File: config.mk
export PLATFORM = ihp-sg13g2
export DESIGN_NAME = instruction_loader_medium
export DESIGN_NICKNAME = d
export VERILOG_FILES = /design/src/rtl/bitnet_medium_pkg.sv /design/src/rtl/instruction_loader_medium.sv
export SDC_FILE = /design/constraint.sdc
export NUM_CORES = 1
export LEC_CHECK = 0
export BUFFER_PORTS_ARGS = -buffer_cell sg13g2_buf_2
export CAP_MARGIN = 5
export CORE_UTILIZATION = 54
export DETAILED_ROUTE_END_ITERATION = 12
export PLACE_DENSITY = 0.88
export SYNTH_ARGS = -nofsm -noshare
export SYNTH_HDL_FRONTEND = slang
export SYNTH_SLANG_ARGS = --single-unit
File: constraint.sdc
create_clock -name clk_in -period 1.3 [get_ports clk_in]
set_input_delay 0 -clock clk_in [delete_from_list [all_inputs] [get_ports clk_in]]
set_output_delay 0 -clock clk_in [all_outputs]
set_load 0.005 [all_outputs]
File: src/rtl/bitnet_medium_pkg.sv
// Shared types for the instruction loader.
//
// loader_state_t : loader control states
//   IDLE - waiting for a start request; host words are not consumed
//   LOAD - accepting words and writing them to consecutive BRAM addresses
//   DONE - single-cycle completion state (done pulse, CPU still held)
package bitnet_medium_pkg;

    typedef enum logic [1:0] {
        IDLE = 2'd0,
        LOAD = 2'd1,
        DONE = 2'd2
    } loader_state_t;

endpackage : bitnet_medium_pkg

File: src/rtl/instruction_loader_medium.sv
// Instruction loader: streams instruction words from a host source into the
// instruction BRAM starting at address 0, holding the CPU while a load is in
// progress. Reports completion, the word count and a wrapping checksum.
//
// Ports:
//   clk_in, rst_in        clock and synchronous active-high reset
//   load_start_in         one-cycle start request (honoured only in IDLE)
//   load_len_in           words to load, clamped to ADDRS, sampled at start
//   data_in/data_valid_in host word and its valid
//   data_ready_out        loader accepts a word this cycle (LOAD only)
//   busy_out/cpu_hold_out high in LOAD and DONE
//   done_out              one-cycle pulse when a load finishes
//   words_loaded_out      words written in the current or last load
//   checksum_out          sum of loaded words modulo 2^BRAM_WIDTH
//   bram_*                write-only BRAM port (read data is ignored)
module instruction_loader_medium
    import bitnet_medium_pkg::*;
#(
    parameter int ADDRS      = 256,
    parameter int BRAM_WIDTH = 8,
    localparam int ADDR_SIZE = $clog2(ADDRS)
) (
    input  logic                  clk_in,
    input  logic                  rst_in,
    input  logic                  load_start_in,
    input  logic [ADDR_SIZE:0]    load_len_in,
    input  logic [BRAM_WIDTH-1:0] data_in,
    input  logic                  data_valid_in,
    output logic                  data_ready_out,
    output logic                  busy_out,
    output logic                  cpu_hold_out,
    output logic                  done_out,
    output logic [ADDR_SIZE:0]    words_loaded_out,
    output logic [BRAM_WIDTH-1:0] checksum_out,
    input  logic [BRAM_WIDTH-1:0] bram_dout,
    output logic [ADDR_SIZE-1:0]  bram_addr,
    output logic                  bram_we,
    output logic                  bram_regce,
    output logic [BRAM_WIDTH-1:0] bram_din
);

    localparam int LEN_W = ADDR_SIZE + 1;
    localparam logic [LEN_W-1:0]     MAX_LEN  = LEN_W'(ADDRS);
    localparam logic [LEN_W-1:0]     ONE_LEN  = LEN_W'(1);
    localparam logic [ADDR_SIZE-1:0] ONE_ADDR = ADDR_SIZE'(1);

    loader_state_t         state_q, state_d;
    logic [ADDR_SIZE-1:0]  wr_addr_q, wr_addr_d;
    logic [LEN_W-1:0]      remaining_q, remaining_d;
    logic [LEN_W-1:0]      words_q, words_d;
    logic [BRAM_WIDTH-1:0] checksum_q, checksum_d;

    logic             beat;
    logic [LEN_W-1:0] clamped_len;

    // The loader never reads the BRAM; the read port exists only so the
    // memory can be shared with the fetch side.
    logic bram_dout_unused;
    assign bram_dout_unused = ^bram_dout;

    // A beat is a word transfer; ready is only ever high in LOAD.
    assign beat = (state_q == LOAD) && data_valid_in;

    // Clamping the length keeps wr_addr inside the BRAM: the last write of
    // a full-depth load lands on ADDRS-1.
    assign clamped_len = (load_len_in > MAX_LEN) ? MAX_LEN : load_len_in;

    always_comb begin
        state_d     = state_q;
        wr_addr_d   = wr_addr_q;
        remaining_d = remaining_q;
        words_d     = words_q;
        checksum_d  = checksum_q;

        case (state_q)
            IDLE: begin
                if (load_start_in) begin
                    wr_addr_d   = '0;
                    remaining_d = clamped_len;
                    words_d     = '0;
                    checksum_d  = '0;
                    // A zero-length load still reports completion.
                    state_d     = (clamped_len != '0) ? LOAD : DONE;
                end
            end
            LOAD: begin
                if (beat) begin
                    wr_addr_d   = wr_addr_q + ONE_ADDR;
                    remaining_d = remaining_q - ONE_LEN;
                    words_d     = words_q + ONE_LEN;
                    checksum_d  = checksum_q + data_in;
                    if (remaining_q == ONE_LEN) begin
                        state_d = DONE;
                    end
                end
            end
            DONE: begin
                state_d = IDLE;
            end
            default: begin
                state_d = IDLE;
            end
        endcase
    end

    always_ff @(posedge clk_in) begin
        if (rst_in) begin
            state_q     <= IDLE;
            wr_addr_q   <= '0;
            remaining_q <= '0;
            words_q     <= '0;
            checksum_q  <= '0;
        end else begin
            state_q     <= state_d;
            wr_addr_q   <= wr_addr_d;
            remaining_q <= remaining_d;
            words_q     <= words_d;
            checksum_q  <= checksum_d;
        end
    end

    // Handshake and status are pure functions of the state register.
    assign data_ready_out   = (state_q == LOAD);
    assign busy_out         = (state_q == LOAD) || (state_q == DONE);
    assign cpu_hold_out     = busy_out;
    assign done_out         = (state_q == DONE);
    assign words_loaded_out = words_q;
    assign checksum_out     = checksum_q;

    // The write happens in the same cycle as the beat; data is zeroed
    // outside a beat so the BRAM port is quiet between writes.
    assign bram_we    = beat;
    assign bram_addr  = (state_q == LOAD) ? wr_addr_q : '0;
    assign bram_din   = beat ? data_in : '0;
    assign bram_regce = 1'b0;

endmodule : instruction_loader_medium
== Yosys cells after proc, flatten, opt, wreduce, memory -nomap -nowiden ==
Cells that the tools add are included.
W data, S select, Z words.
Word-level totals
  flip-flop bits (word level): 36
  output and inout bits: 39
Cells by class
  equality and inequality tests: 6
  multiplexer cells: 19
  reduce and logical (&&, ||, !) cells: 7
  magnitude comparators: 1
  add/subtract/negate cells: 4
Operators by type and width (number)
  $mux W9: 5
  $mux W8: 5
  $pmux W9 S2: 2
  $pmux W8 S2: 2
  $add A9 B1 Y9 const B: 1
  $eq A9 B1 Y1 const B: 1
  $gt A9 B9 Y1 const B: 1
  $reduce_bool A9 Y1: 1
  $sub A9 B1 Y9 const B: 1
  $add A8 B1 Y8 const B: 1
  $add A8 B8 Y8: 1
  $mux W2: 4
  $reduce_and A3 Y1: 2
  $ne A2 B1 Y1 const B: 2
  $pmux W2 S2: 1
  $eq A2 B1 Y1 const B: 1
  $eq A2 B2 Y1 const B: 1
  $logic_not A2 Y1: 1
  $ne A2 B2 Y1 const B: 1
  $reduce_bool A2 Y1: 1
  $logic_and A1 B1 Y1: 1
  $logic_or A1 B1 Y1: 1

== Depth between registers and ports, before layout ==
Gate-level depths: netlist (run 1).
  depth after elaboration: 6
  depth in mapped cells: 8
  mapped depth without buffers: 8

== Worst setup path after synthesis (run 1) ==
No wires, ideal clock.
  kind: flip-flop to flip-flop
  start point: register state_q[0]
  end point: register wr_addr_q[7]
  path buffers: 0
  stages on the path, launching flop included: 8
  required time: 1178 ps
  period minus slack after synthesis: 1162 ps
  data arrival time: 1040 ps
  setup time: 122 ps
  path slack: 138 ps
  cells stage by stage: dfrbpq_1 -> nand2b_2 -> a21oi_2 -> and4_1 -> and2_1 -> nand4_1 -> xor2_1 -> nor2_1
On the way
  longest elaborated chain between the ends: 4
  elaborated cells on any way between the ends: 8
  classes of those cells: eq/ne: 3; mux: 1; reduce/logical: 4
RTL lines
  from (decl): RTL line instruction_loader_medium.sv:47  | loader_state_t state_q, state_d;
  from (signal assigned): RTL line instruction_loader_medium.sv:114  | state_q <= state_d;
  $eq A2 B1 Y1: RTL line instruction_loader_medium.sv:62, instruction_loader_medium.sv:75
  $logic_and A1 B1 Y1: RTL line instruction_loader_medium.sv:62  | assign beat = (state_q == LOAD) && data_valid_in;
  $ne A2 B1 Y1 (no source line)
  $reduce_and A3 Y1 (no source line)
  to (signal assigned): RTL line instruction_loader_medium.sv:115  | wr_addr_q <= wr_addr_d;
  to (decl): RTL line instruction_loader_medium.sv:48  | logic [ADDR_SIZE-1:0] wr_addr_q, wr_addr_d;
Parallel ways exist; a longest one is shown, timed or not.
A chain may end at the register's enable or synchronous reset.

== Final worst setup path (run 1) ==
  start point: register state_q[0]
  end point: register words_q[7] (netlist: words_loaded_out[7])
On the way
  longest elaborated chain between the ends: 4
  elaborated cells on any way between the ends: 8
  classes of those cells: eq/ne: 3; mux: 1; reduce/logical: 4
RTL lines
  $eq A2 B1 Y1: RTL line instruction_loader_medium.sv:62, instruction_loader_medium.sv:75
  $logic_and A1 B1 Y1: RTL line instruction_loader_medium.sv:62
  $ne A2 B1 Y1 (no source line)
  $reduce_and A3 Y1 (no source line)
  to (signal assigned): RTL line instruction_loader_medium.sv:117  | words_q <= words_d;
  to (decl): RTL line instruction_loader_medium.sv:50  | logic [LEN_W-1:0] words_q, words_d;
Parallel ways exist; a longest one is shown, timed or not.

==> metrics.log, run 1 <==
[metrics] run status: finished, violations left
[metrics] violations in the final reports: negative setup slack
[metrics] Reg area: 0.00177 mm2
[metrics] portion of total power attributed to the clock network: 19.7%
[metrics] PwrDens: 496 mW/mm2
[metrics] total number of vias: 2354
[metrics] CP endpoint kind: flip-flop
[metrics] number of nets in the layout: 453
[metrics] final hold violation count: 0
[metrics] share of post-route cells with drive strength above 1: 20.7%
[metrics] element type at the critical path start: flip-flop
[metrics] actual transition at the worst max-transition pin: 0.362 ns
[metrics] yosys synthesis warning count: 1
[metrics] largest fanout of any net on the critical path: 5
[metrics] Initial DRT Pass Iterations: 4
[metrics] multi-input gate area in the final layout: 0.00220 mm2
[metrics] I/O pin count: 68
[metrics] hold path startpoint: data_in[0]
[metrics] clock edge transition at the registers on the reported setup and hold paths: 0.04 ns
[metrics] overall track demand over capacity in global routing: 7.79%
[metrics] number of clock sinks: 36
[metrics] Overflow after GRT: 0
[metrics] Iter 0 DRT Violations: 164
[metrics] mean instance size in the synthesized netlist: 13.9 um2
[metrics] clock insertion delay at the later pin of the skew report: 0.22 ns
[metrics] fraction of the cycle the final worst path needs: 100%
[metrics] net switching component of the power: 0.000596 W
[metrics] routability congestion estimate: 0.511
[metrics] Worst Path Class, Setup: flip-flop to flip-flop
[metrics] Post-Synthesis Cell Area: 0.00416 mm2
[metrics] floorplan row count: 22
[metrics] Antenna diodes: 0
[metrics] setup TNS: -0.00632 ns
[metrics] Tot Pwr: 0.00265 W
[metrics] setup repair after global routing missed its margin: yes
[metrics] die area: 0.0151 mm2
[metrics] cell chosen for the clock root: buf_4
[metrics] cell with the most instances after synthesis: nor2_1
[metrics] list of most frequent post-synthesis cells: 48 x nor2_1, 36 x dfrbpq_1, 26 x nand2_1
[metrics] f_max: 766 MHz
[metrics] average routed wire per standard cell: 20.3 um
[metrics] endpoint required time on the critical path: 1.40 ns
[metrics] first-pass GRT wire length: 13.7 mm
[metrics] Tapcell Cnt: 0
[metrics] Critical R2R Launch: state_q[0]$_SDFFE_PP0P_
[metrics] cell count after synthesis: 298
[metrics] maximum vdd drop: 11000 uV
[metrics] sequential share of the synthesized area: 42.4%
[metrics] antenna violations before repair: 0
[metrics] Reg2Reg Setup Slack: -0.006 ns
[metrics] count of filler cells inserted in the layout: 347
[metrics] count of endpoints failing setup in the final report: 1
[metrics] worst relative slew slack: 85.6%
[metrics] Min Hold Slack: 0.0413 ns
[metrics] count of different cell masters after synthesis: 30
[metrics] Finished Layout Cells: 426
[metrics] vertical die dimension: 123 um
[metrics] ratio of routed vias to standard cells: 5.53
[metrics] maximum number of pins on one net before global-route repair: 9
[metrics] pins over their fanout limit: 0
[metrics] sequential fraction of design power: 61.3%
[metrics] Die Wd: 123 um
[metrics] endpoint of the worst-slack reg-to-reg timing path: words_loaded_out[7]$_SDFFE_PP0P_
[metrics] arrival time of data at the critical path endpoint: 1.41 ns
[metrics] number of cells on the worst reg-to-reg path: 8
[metrics] maximum buffer depth of the clock tree: 2
[metrics] starting density of the core: 57.2%
[metrics] DRC violation count after routing: 0
[metrics] proportion of netlist area held by the largest area contributor: 42.4%
[metrics] biggest area consumer among synthesized cells: dfrbpq_1
[metrics] worst path setup slack after routing: -0.00632 ns
[metrics] total core area: 0.00726 mm2
[metrics] maximum clock skew at final layout: 0.00670 ns
[metrics] total internal power: 0.00205 W
[metrics] vias in the first global route: 2296
[metrics] Hold Path Cell Cnt: 4
[metrics] total of max-cap violations: 0
[metrics] H-tree lvl count: 3
[metrics] dominant synthesized flop cell: dfrbpq_1
[metrics] area added between synthesis and finish: 28.3%
[metrics] fin util: 73.4%
[metrics] final count of pins violating max slew: 0
[metrics] Hold WC Path Type: input port to flip-flop
[metrics] flops & latches, synth: 36
[metrics] switching share of total power: 22.5%
[metrics] dominant cells by area after synthesis: dfrbpq_1 42%, nor2_1 8.4%, o21ai_1 4.6%, nand2_1 4.5%, a21oi_1 3.9%
[metrics] final critical-path required period: 1.31 ns
[metrics] Placed Instances: 406
[metrics] Leak: 149 nW
[metrics] count of buffers from port buffering: 58
[metrics] start point of the critical path: state_q[0]$_SDFFE_PP0P_
[metrics] Routed Antenna Nets: 0
[metrics] fraction of power consumed by combinational cells: 18.9%
[metrics] DRT Wirelength: 8.63 mm
[metrics] clock tree from TritonCTS: done
[metrics] number of buffers inserted during clock tree synthesis: 9
[metrics] end point of the worst hold path: checksum_out[0]$_SDFFE_PP0P_
[metrics] HPWL after detailed placement: 6.75 mm
==> routing by layer <==
| layer | wire length (um) | vias up | GRT usage, % |
|---|---|---|---|
| Metal1 | - | 1258 | - |
| Metal2 | 4710 | 1038 | 20.6 |
| Metal3 | 3580 | 58 | 11.7 |
| Metal4 | 344 | 0 | 0 |
| Metal5 | 0 | - | 0 |
==> state kept, by name, indices dropped and copies added (netlist names) <==
register	flops
remaining_q	9
words_loaded_out	9
checksum_out	8
wr_addr_q	8
state_q	2
==> power groups by stage <==
stage	sequential [W]	clock (W)	combinational (W)
2_1_floorplan	0.00163	0	0.000304
3_3_place_gp	0.00164	0	0.000456
3_5_place_dp	0.00164	0	0.000472
4_1_cts	0.00162	0.000536	0.000480
5_1_grt	0.00163	0.000581	0.000561
6_report	0.00162	0.000522	0.000500
==> worst max-delay path by stage <==
stage	endpoint	slack, ns	depth (start not counted)
finish	words_loaded_out[7]$_SDFFE_PP0P_	-0.006	8
detailed placement	words_loaded_out[8]$_SDFFE_PP0P_	0.02	7
global route	words_loaded_out[7]$_SDFFE_PP0P_	-0.09	8
CTS	words_loaded_out[8]$_SDFFE_PP0P_	0.009	7
floorplan	wr_addr_q[7]$_SDFFE_PP0P_	0.14	7
global placement	words_loaded_out[8]$_SDFFE_PP0P_	0.07	7
==> per-stage QoR <==
stage / instance area [um2] / setup WS [ns]
floorplan: 4410 / 0.138
global placement: 5050 / 0.0732
detailed placement: 5050 / 0.0167
CTS: 5240 / 0.00857
global route: 5330 / -0.0853
finish: 5330 / -0.00632
==> placed cells by master, fill, tap and decap left out, types with 3 or more instances in the layout <==
master    count
a21o_1        7
a21oi_1      16
a21oi_2       3
a221oi_1      4
a22oi_1      13
and2_1       16
buf_1        28
buf_2        63
buf_4         9
dfrbpq_1     34
inv_1        23
nand2_1      24
nand3_1      11
nand4_1       5
nor2_1       45
nor2_2        3
nor2b_1       4
nor3_1       13
nor4_1        5
o21ai_1      21
tiehi        36
xnor2_1      10
xor2_1       10
==> timing repair <==
item                                    CTS  global route
setup buffers                             0             5
hold endpoints to repair                  5             0
gates resized for setup                   3            14
pin swaps                                 0             5
endpoints found under the setup margin    4            20
gates cloned                              0             0
hold buffers                              2             0
==> cells by family (layout without fill, tap and decap cells) <==
logic type      count (synthesis)  count (layout)  synth area share, %
other cells                     2              37                0.349
compound gates                 64              64                 15.8
simple gates                  142             142                 29.4
flops                          36              36                 42.4
xor+xnor                       20              20                 6.98
buf+inv                        34             127                 5.06
==> worst max-delay path, stage by stage, from the launching register on <==
cell and delay (ns):
dfrbpq_2 0.21, nand2b_2 0.13, a21o_1 0.14, nor4_2 0.20
and2_2 0.17, buf_8 0.08, nand3_1 0.10, xor2_1 0.12
nor2_1 0.05
==> area by class of cell <==
class                           instances  area share (%)
Sequential cell                        36            33.1
Inverter                               20            2.14
Clock buffer                            9            2.45
Multi-Input combinational cell        226            41.2
Clock inverter                          4           0.408
Tie cell                               37            5.04
Timing Repair Buffer                   94            15.6
No activity file was read; power rests on OpenSTA's default activity.
==> inputs of run 2 (changes only) <==
Settings changed: ABC_AREA set to 1, CORE_UTILIZATION 54 to 53.
==> metrics.log, run 2 <==
[metrics] run status: finished, violations left
[metrics] violations in the final reports: negative setup slack
[metrics] DRT Wirelength: 8.12 mm
[metrics] vias in the first global route: 2064
[metrics] arrival time of data at the critical path endpoint: 1.42 ns
[metrics] dominant synthesized flop cell: dfrbpq_1
[metrics] Largest stage delay, worst path: 0.36 ns
[metrics] first-pass GRT wire length: 12.6 mm
[metrics] vertical die dimension: 120 um
[metrics] Finished Layout Cells: 412
[metrics] total number of vias: 2176
[metrics] number of nets in the layout: 439
[metrics] Hold WC Path Type: input port to flip-flop
[metrics] Hold Path Cell Cnt: 3
[metrics] Critical R2R Launch: state_q[0]$_SDFFE_PP0P_
[metrics] starting density of the core: 54.2%
[metrics] I/O pin count: 68
[metrics] Reg2Reg Setup Slack: -0.01 ns
[metrics] routability congestion estimate: 0.475
[metrics] clock edge transition at the registers on the reported setup and hold paths: 0.04 ns
[metrics] area added between synthesis and finish: 33.4%
[metrics] f_max: 761 MHz
[metrics] largest fanout of any net on the critical path: 3
[metrics] Top cell by count, worst path: nand2_2
[metrics] Metal3 routed wirelength: 3.13 mm
[metrics] cell count after synthesis: 279
[metrics] Die Wd: 120 um
[metrics] top layer in use: Metal4
[metrics] PwrDens: 522 mW/mm2
[metrics] cell with the most instances after synthesis: nand2_1
[metrics] count of endpoints failing setup in the final report: 1
[metrics] mean instance size in the synthesized netlist: 13.7 um2
[metrics] dominant cells by area after synthesis: dfrbpq_1 46%, nand2_1 8.0%, a21oi_1 7.4%, nor2_1 6.3%, inv_1 4.3%
[metrics] Antenna diodes: 0
[metrics] number of clock sinks: 36
[metrics] Post-Synthesis Cell Area: 0.00381 mm2
[metrics] antenna violations before repair: 0
[metrics] top library cells by usage in the layout, fill and taps aside: 59 x buf_2, 36 x tiehi, 33 x nand2_1
[metrics] share of post-route cells with drive strength above 1: 26.5%
[metrics] cell chosen for the clock root: buf_4
[metrics] total core area: 0.00703 mm2
[metrics] Metal4 WL post-DR: 199 um
[metrics] Cell Chain, Critical Path: dlygate4sd3_1 > buf_2 > nand3_1 > nand2_2 > nand3_1 > inv_1 > nand2_2 > inv_2 > nand2_2 > inv_2 > nand2_2 > inv_2 > nand2_2 > inv_2 > nand2_2 > nor2b_2 > and2_1 > nor3_2
[metrics] Leak: 147 nW
[metrics] setup TNS: -0.0144 ns
[metrics] floorplan row count: 22
[metrics] flops & latches, synth: 36
[metrics] sequential share of the synthesized area: 46.3%
[metrics] number of cells on the worst reg-to-reg path: 17
[metrics] Overflow after GRT: 0
[metrics] list of most frequent post-synthesis cells: 42 x nand2_1, 36 x dfrbpq_1, 33 x nor2_1
[metrics] biggest area consumer among synthesized cells: dfrbpq_1
[metrics] clock insertion delay at the later pin of the skew report: 0.23 ns
[metrics] Initial DRT Pass Iterations: 4
[metrics] proportion of netlist area held by the largest area contributor: 46.3%
[metrics] end point of the worst hold path: remaining_q[0]$_SDFFE_PP0P_
[metrics] final hold violation count: 0
[metrics] endpoint of the worst-slack reg-to-reg timing path: words_loaded_out[8]$_SDFFE_PP0P_
[metrics] element type at the critical path start: input port
[metrics] CP endpoint kind: flip-flop
[metrics] overall track demand over capacity in global routing: 7.86%
[metrics] hold path startpoint: load_len_in[0]
[metrics] worst path setup slack after routing: -0.0144 ns
[metrics] endpoint required time on the critical path: 1.41 ns
[metrics] leading cell type in the layout, fill and taps excluded: buf_2
[metrics] final count of pins violating max slew: 0
[metrics] setup repair after global routing missed its margin: yes
[metrics] Routed Antenna Nets: 0
[metrics] maximum vdd drop: 5360 uV
[metrics] fraction of the cycle the final worst path needs: 101%
[metrics] wire length on Metal2: 4.80 mm
[metrics] Worst Path Class, Setup: input port to flip-flop
[metrics] worst relative slew slack: 88.0%
[metrics] actual transition at the worst max-transition pin: 0.302 ns
[metrics] yosys synthesis warning count: 1
[metrics] die area: 0.0143 mm2
[metrics] final critical-path required period: 1.31 ns
[metrics] Placed Instances: 384
[metrics] total of max-cap violations: 0
[metrics] DRC violation count after routing: 0
[metrics] average routed wire per standard cell: 19.7 um
[metrics] clock tree from TritonCTS: done
[metrics] Iter 0 DRT Violations: 122
[metrics] number of buffers inserted during clock tree synthesis: 9
[metrics] count of different cell masters after synthesis: 26
[metrics] fin util: 72.3%
[metrics] ratio of routed vias to standard cells: 5.28
[metrics] Tapcell Cnt: 0
[metrics] pins over their fanout limit: 0
[metrics] count of buffers from port buffering: 58
[metrics] HPWL after detailed placement: 6.48 mm
[metrics] standard cell with the maximum stage delay on the critical path: dlygate4sd3_1
[metrics] maximum clock skew at final layout: 0.00639 ns
[metrics] maximum buffer depth of the clock tree: 2
[metrics] maximum number of pins on one net before global-route repair: 9
[metrics] H-tree lvl count: 3
[metrics] Tot Pwr: 0.00265 W
-- run 2: layout make-up --
class | count | area (um2)
flip-flops and latches | 36 | 1780
inverters | 35 | 216
fillers | 351 | 1940
multi-input cells | 196 | 1830
repair buffers | 95 | 842
tie cells | 37 | 269
clock buffers | 9 | 131
clock inverters | 4 | 21.8
-- run 2: report_power, final --
group	internal (W)	switching, W	total [W]
Clock	0.000263	0.000264	0.000527
Sequential	0.00159	0.0000426	0.00164
Combinational	0.000202	0.000286	0.000488
-- run 2: kinds of logic (layout without fill, tap and decap cells) --
| kind of cell | count (synthesis) | after routing | synth area share (%) |
|---|---|---|---|
| other cells | 2 | 37 | 0.381 |
| buf+inv | 45 | 143 | 7.15 |
| compound gates | 58 | 58 | 14.8 |
| xor+xnor | 9 | 9 | 3.43 |
| flops | 36 | 36 | 46.3 |
| simple gates | 129 | 129 | 28.0 |
-- run 2: critical path: cells and delay by family --
kind / cells / cell delay [ns]
and+or+nand+nor: 11 / 0.73
buffers and inverters: 7 / 0.68
-- run 2: how the worst max path moves through the flow --
stage	endpoint	from	slack, ns	cells past startpoint
2_1_floorplan	words_loaded_out[8]$_SDFFE_PP0P_	state_q[0]$_SDFFE_PP0P_	0.03	18
3_3_place_gp	remaining_q[8]$_SDFFE_PP0P_	remaining_q[0]$_SDFFE_PP0P_	0.008	14
3_5_place_dp	words_loaded_out[8]$_SDFFE_PP0P_	state_q[1]$_SDFFE_PP0P_	-0.07	17
4_1_cts	words_loaded_out[8]$_SDFFE_PP0P_	state_q[0]$_SDFFE_PP0P_	-0.005	18
5_1_grt	words_loaded_out[8]$_SDFFE_PP0P_	state_q[1]$_SDFFE_PP0P_	-0.11	17
6_report	words_loaded_out[8]$_SDFFE_PP0P_	load_start_in	-0.01	18
-- run 2: timing repair --
| action | in CTS | in global routing |
|---|---|---|
| endpoints found under the setup margin | 7 | 13 |
| hold buffers | 4 | 1 |
| resized for setup | 9 | 21 |
| pin swaps | 6 | 11 |
| gates cloned | 0 | 0 |
| hold endpoints to repair | 8 | 1 |
| setup buffers | 4 | 7 |
-- run 2: per-layer routing --
layer | GRT usage, % | up-vias
Metal1 | - | 1166
Metal2 | 21.2 | 964
Metal3 | 11.4 | 46
Metal4 | 0 | 0
Metal5 | 0 | -
-- run 2: per-stage QoR --
stage               worst slack, ns  hold slack (ns)  cell area (um2)
floorplan                    0.0305           0.0558             4060
finish                      -0.0144           0.0129             5080
global placement            0.00772            0.191             4680
global route                 -0.111          0.00103             5080
detailed placement          -0.0716            0.203             4680
CTS                        -0.00511          0.00798             4960
==> inputs of run 3 (changes only) <==
Clock period 1.3 ns to 1.4 ns, I/O delays scaled along.
==> metrics.log, run 3 (synthesis results as in run 2) <==
[metrics] Placement Cell Area: 0.00463 mm2
[metrics] Leak: 154 nW
[metrics] Top cell by count, worst path: nand2_2
[metrics] number of buffers inserted during clock tree synthesis: 9
[metrics] vias in the first global route: 2017
[metrics] die area: 0.0143 mm2
[metrics] Overflow after GRT: 0
[metrics] setup repair after global routing missed its margin: yes
[metrics] Antenna diodes: 0
[metrics] Post-Place Setup Slack: 0.0212 ns
[metrics] DRC violation count after routing: 0
[metrics] element type at the critical path start: flip-flop
[metrics] endpoint required time on the critical path: 1.50 ns
[metrics] top library cells by usage in the layout, fill and taps aside: 58 x buf_2, 36 x tiehi, 34 x nand2_1
[metrics] total core area: 0.00703 mm2
[metrics] Hold WC Path Type: input port to flip-flop
[metrics] Die Wd: 120 um
[metrics] Reg2Reg Setup Slack: 0.08 ns
[metrics] Routed Antenna Nets: 0
[metrics] number of nets in the layout: 429
[metrics] standard cell with the maximum stage delay on the critical path: dfrbpq_2
[metrics] floorplan row count: 22
[metrics] PwrDens: 489 mW/mm2
[metrics] cell chosen for the clock root: buf_4
[metrics] count of endpoints failing setup in the final report: 0
[metrics] average routed wire per standard cell: 19.0 um
[metrics] pins over their fanout limit: 0
[metrics] post-route cell area: 0.00495 mm2
[metrics] clock insertion delay at the later pin of the skew report: 0.22 ns
[metrics] clock tree from TritonCTS: done
[metrics] Largest stage delay, worst path: 0.20 ns
[metrics] I/O pin count: 68
[metrics] CP endpoint kind: flip-flop
[metrics] worst path setup slack after routing: 0.0841 ns
[metrics] area added between synthesis and finish: 30.1%
[metrics] total number of vias: 2050
[metrics] H-tree lvl count: 3
[metrics] setup TNS: 0 ns
[metrics] Finished Layout Cells: 402
[metrics] Metal3 routed wirelength: 3.02 mm
[metrics] arrival time of data at the critical path endpoint: 1.42 ns
[metrics] DRT Wirelength: 7.65 mm
[metrics] actual transition at the worst max-transition pin: 0.292 ns
[metrics] final hold violation count: 0
[metrics] Placed Instances: 378
[metrics] HPWL after detailed placement: 6.16 mm
[metrics] maximum buffer depth of the clock tree: 2
[metrics] final count of pins violating max slew: 0
[metrics] number of clock sinks: 36
[metrics] Tot Pwr: 0.00242 W
[metrics] f_max: 760 MHz
[metrics] maximum vdd drop: 6540 uV
[metrics] worst relative slew slack: 88.3%
[metrics] largest fanout of any net on the critical path: 4
[metrics] overall track demand over capacity in global routing: 7.47%
[metrics] count of filler cells inserted in the layout: 352
[metrics] total of max-cap violations: 0
[metrics] wire length on Metal2: 4.44 mm
[metrics] Cell Chain, Critical Path: inv_4 > nor2_2 > nand2_2 > nand2_2 > nand3_1 > inv_2 > nand2_2 > inv_2 > nand2_2 > inv_2 > nand2_2 > inv_2 > nand2_2 > inv_2 > nand2_2 > nor2b_2 > and2_1 > nor3_1
[metrics] Tapcell Cnt: 0
[metrics] count of buffers from port buffering: 58
[metrics] Metal4 WL post-DR: 181 um
[metrics] run status: finished clean
[metrics] final critical-path required period: 1.32 ns
[metrics] ratio of routed vias to standard cells: 5.10
[metrics] Worst Path Class, Setup: flip-flop to flip-flop
[metrics] first-pass GRT wire length: 12.1 mm
[metrics] starting density of the core: 54.2%
[metrics] fraction of the cycle the final worst path needs: 94.0%
[metrics] share of post-route cells with drive strength above 1: 24.4%
[metrics] leading cell type in the layout, fill and taps excluded: buf_2
[metrics] clock edge transition at the registers on the reported setup and hold paths: 0.04 ns
[metrics] maximum number of pins on one net before global-route repair: 9
[metrics] Iter 0 DRT Violations: 69
[metrics] maximum clock skew at final layout: 0.00472 ns
[metrics] vertical die dimension: 120 um
[metrics] Initial DRT Pass Iterations: 4
[metrics] antenna violations before repair: 0
[metrics] routability congestion estimate: 0.474
-- run 3: final cells by class --
type                            instances  area (um2)  share of cell area, %
Multi-Input combinational cell        196        1810                   36.4
Sequential cell                        36        1770                   35.8
Timing Repair Buffer                   85         749                   15.1
Tie cell                               37         269                   5.42
Inverter                               35         207                   4.18
Clock buffer                            9         131                   2.64
Clock inverter                          4        21.8                  0.440
-- run 3: metal layers --
layer / GRT usage [%] / up-vias / share of wire [%]
Metal1: - / 1144 / -
Metal2: 20.4 / 877 / 58
Metal3: 10.7 / 29 / 39
Metal4: 0 / 0 / 2.4
Metal5: 0 / - / 0
-- run 3: power breakdown --
group	switching [W]	internal, W	total, W
sequential	0.0000405	0.00148	0.00152
clock	0.000240	0.000244	0.000484
combinational	0.000250	0.000169	0.000418
total	0.000530	0.00189	0.00242
-- run 3: per-stage QoR --
| stage | util (%) | hold slack [ns] |
|---|---|---|
| 2_1_floorplan | - | 0.0558 |
| 3_3_place_gp | 65.9 | 0.194 |
| 3_5_place_dp | 65.9 | 0.200 |
| 4_1_cts | 68.8 | 0.00481 |
| 5_1_grt | 70.5 | 0.0103 |
| 6_report | 70.5 | 0.0168 |
-- run 3: worst paths after layout --
kind	from	endpoint	depth (start not counted)
hold / removal	load_len_in[4]	remaining_q[4]$_SDFFE_PP0P_	3
hold reg to reg	wr_addr_q[2]$_SDFFE_PP0P_	wr_addr_q[2]$_SDFFE_PP0P_	2
setup / recovery	state_q[0]$_SDFFE_PP0P_	words_loaded_out[8]$_SDFFE_PP0P_	18
setup reg to reg	state_q[0]$_SDFFE_PP0P_	words_loaded_out[8]$_SDFFE_PP0P_	18
-- run 3: repair_timing --
action / in CTS / in global routing
hold endpoints to repair: 8 / 0
hold buffers: 3 / 0
gates resized for setup: 0 / 19
setup buffers: 0 / 8
setup endpoints to repair: 0 / 7
-- run 3: critical path: cells and delay by family (launching register included) --
family | cells | cell delay (ns)
flip-flops | 1 | 0.20
AND/OR/NAND/NOR | 12 | 0.74
buffers and inverters | 6 | 0.25
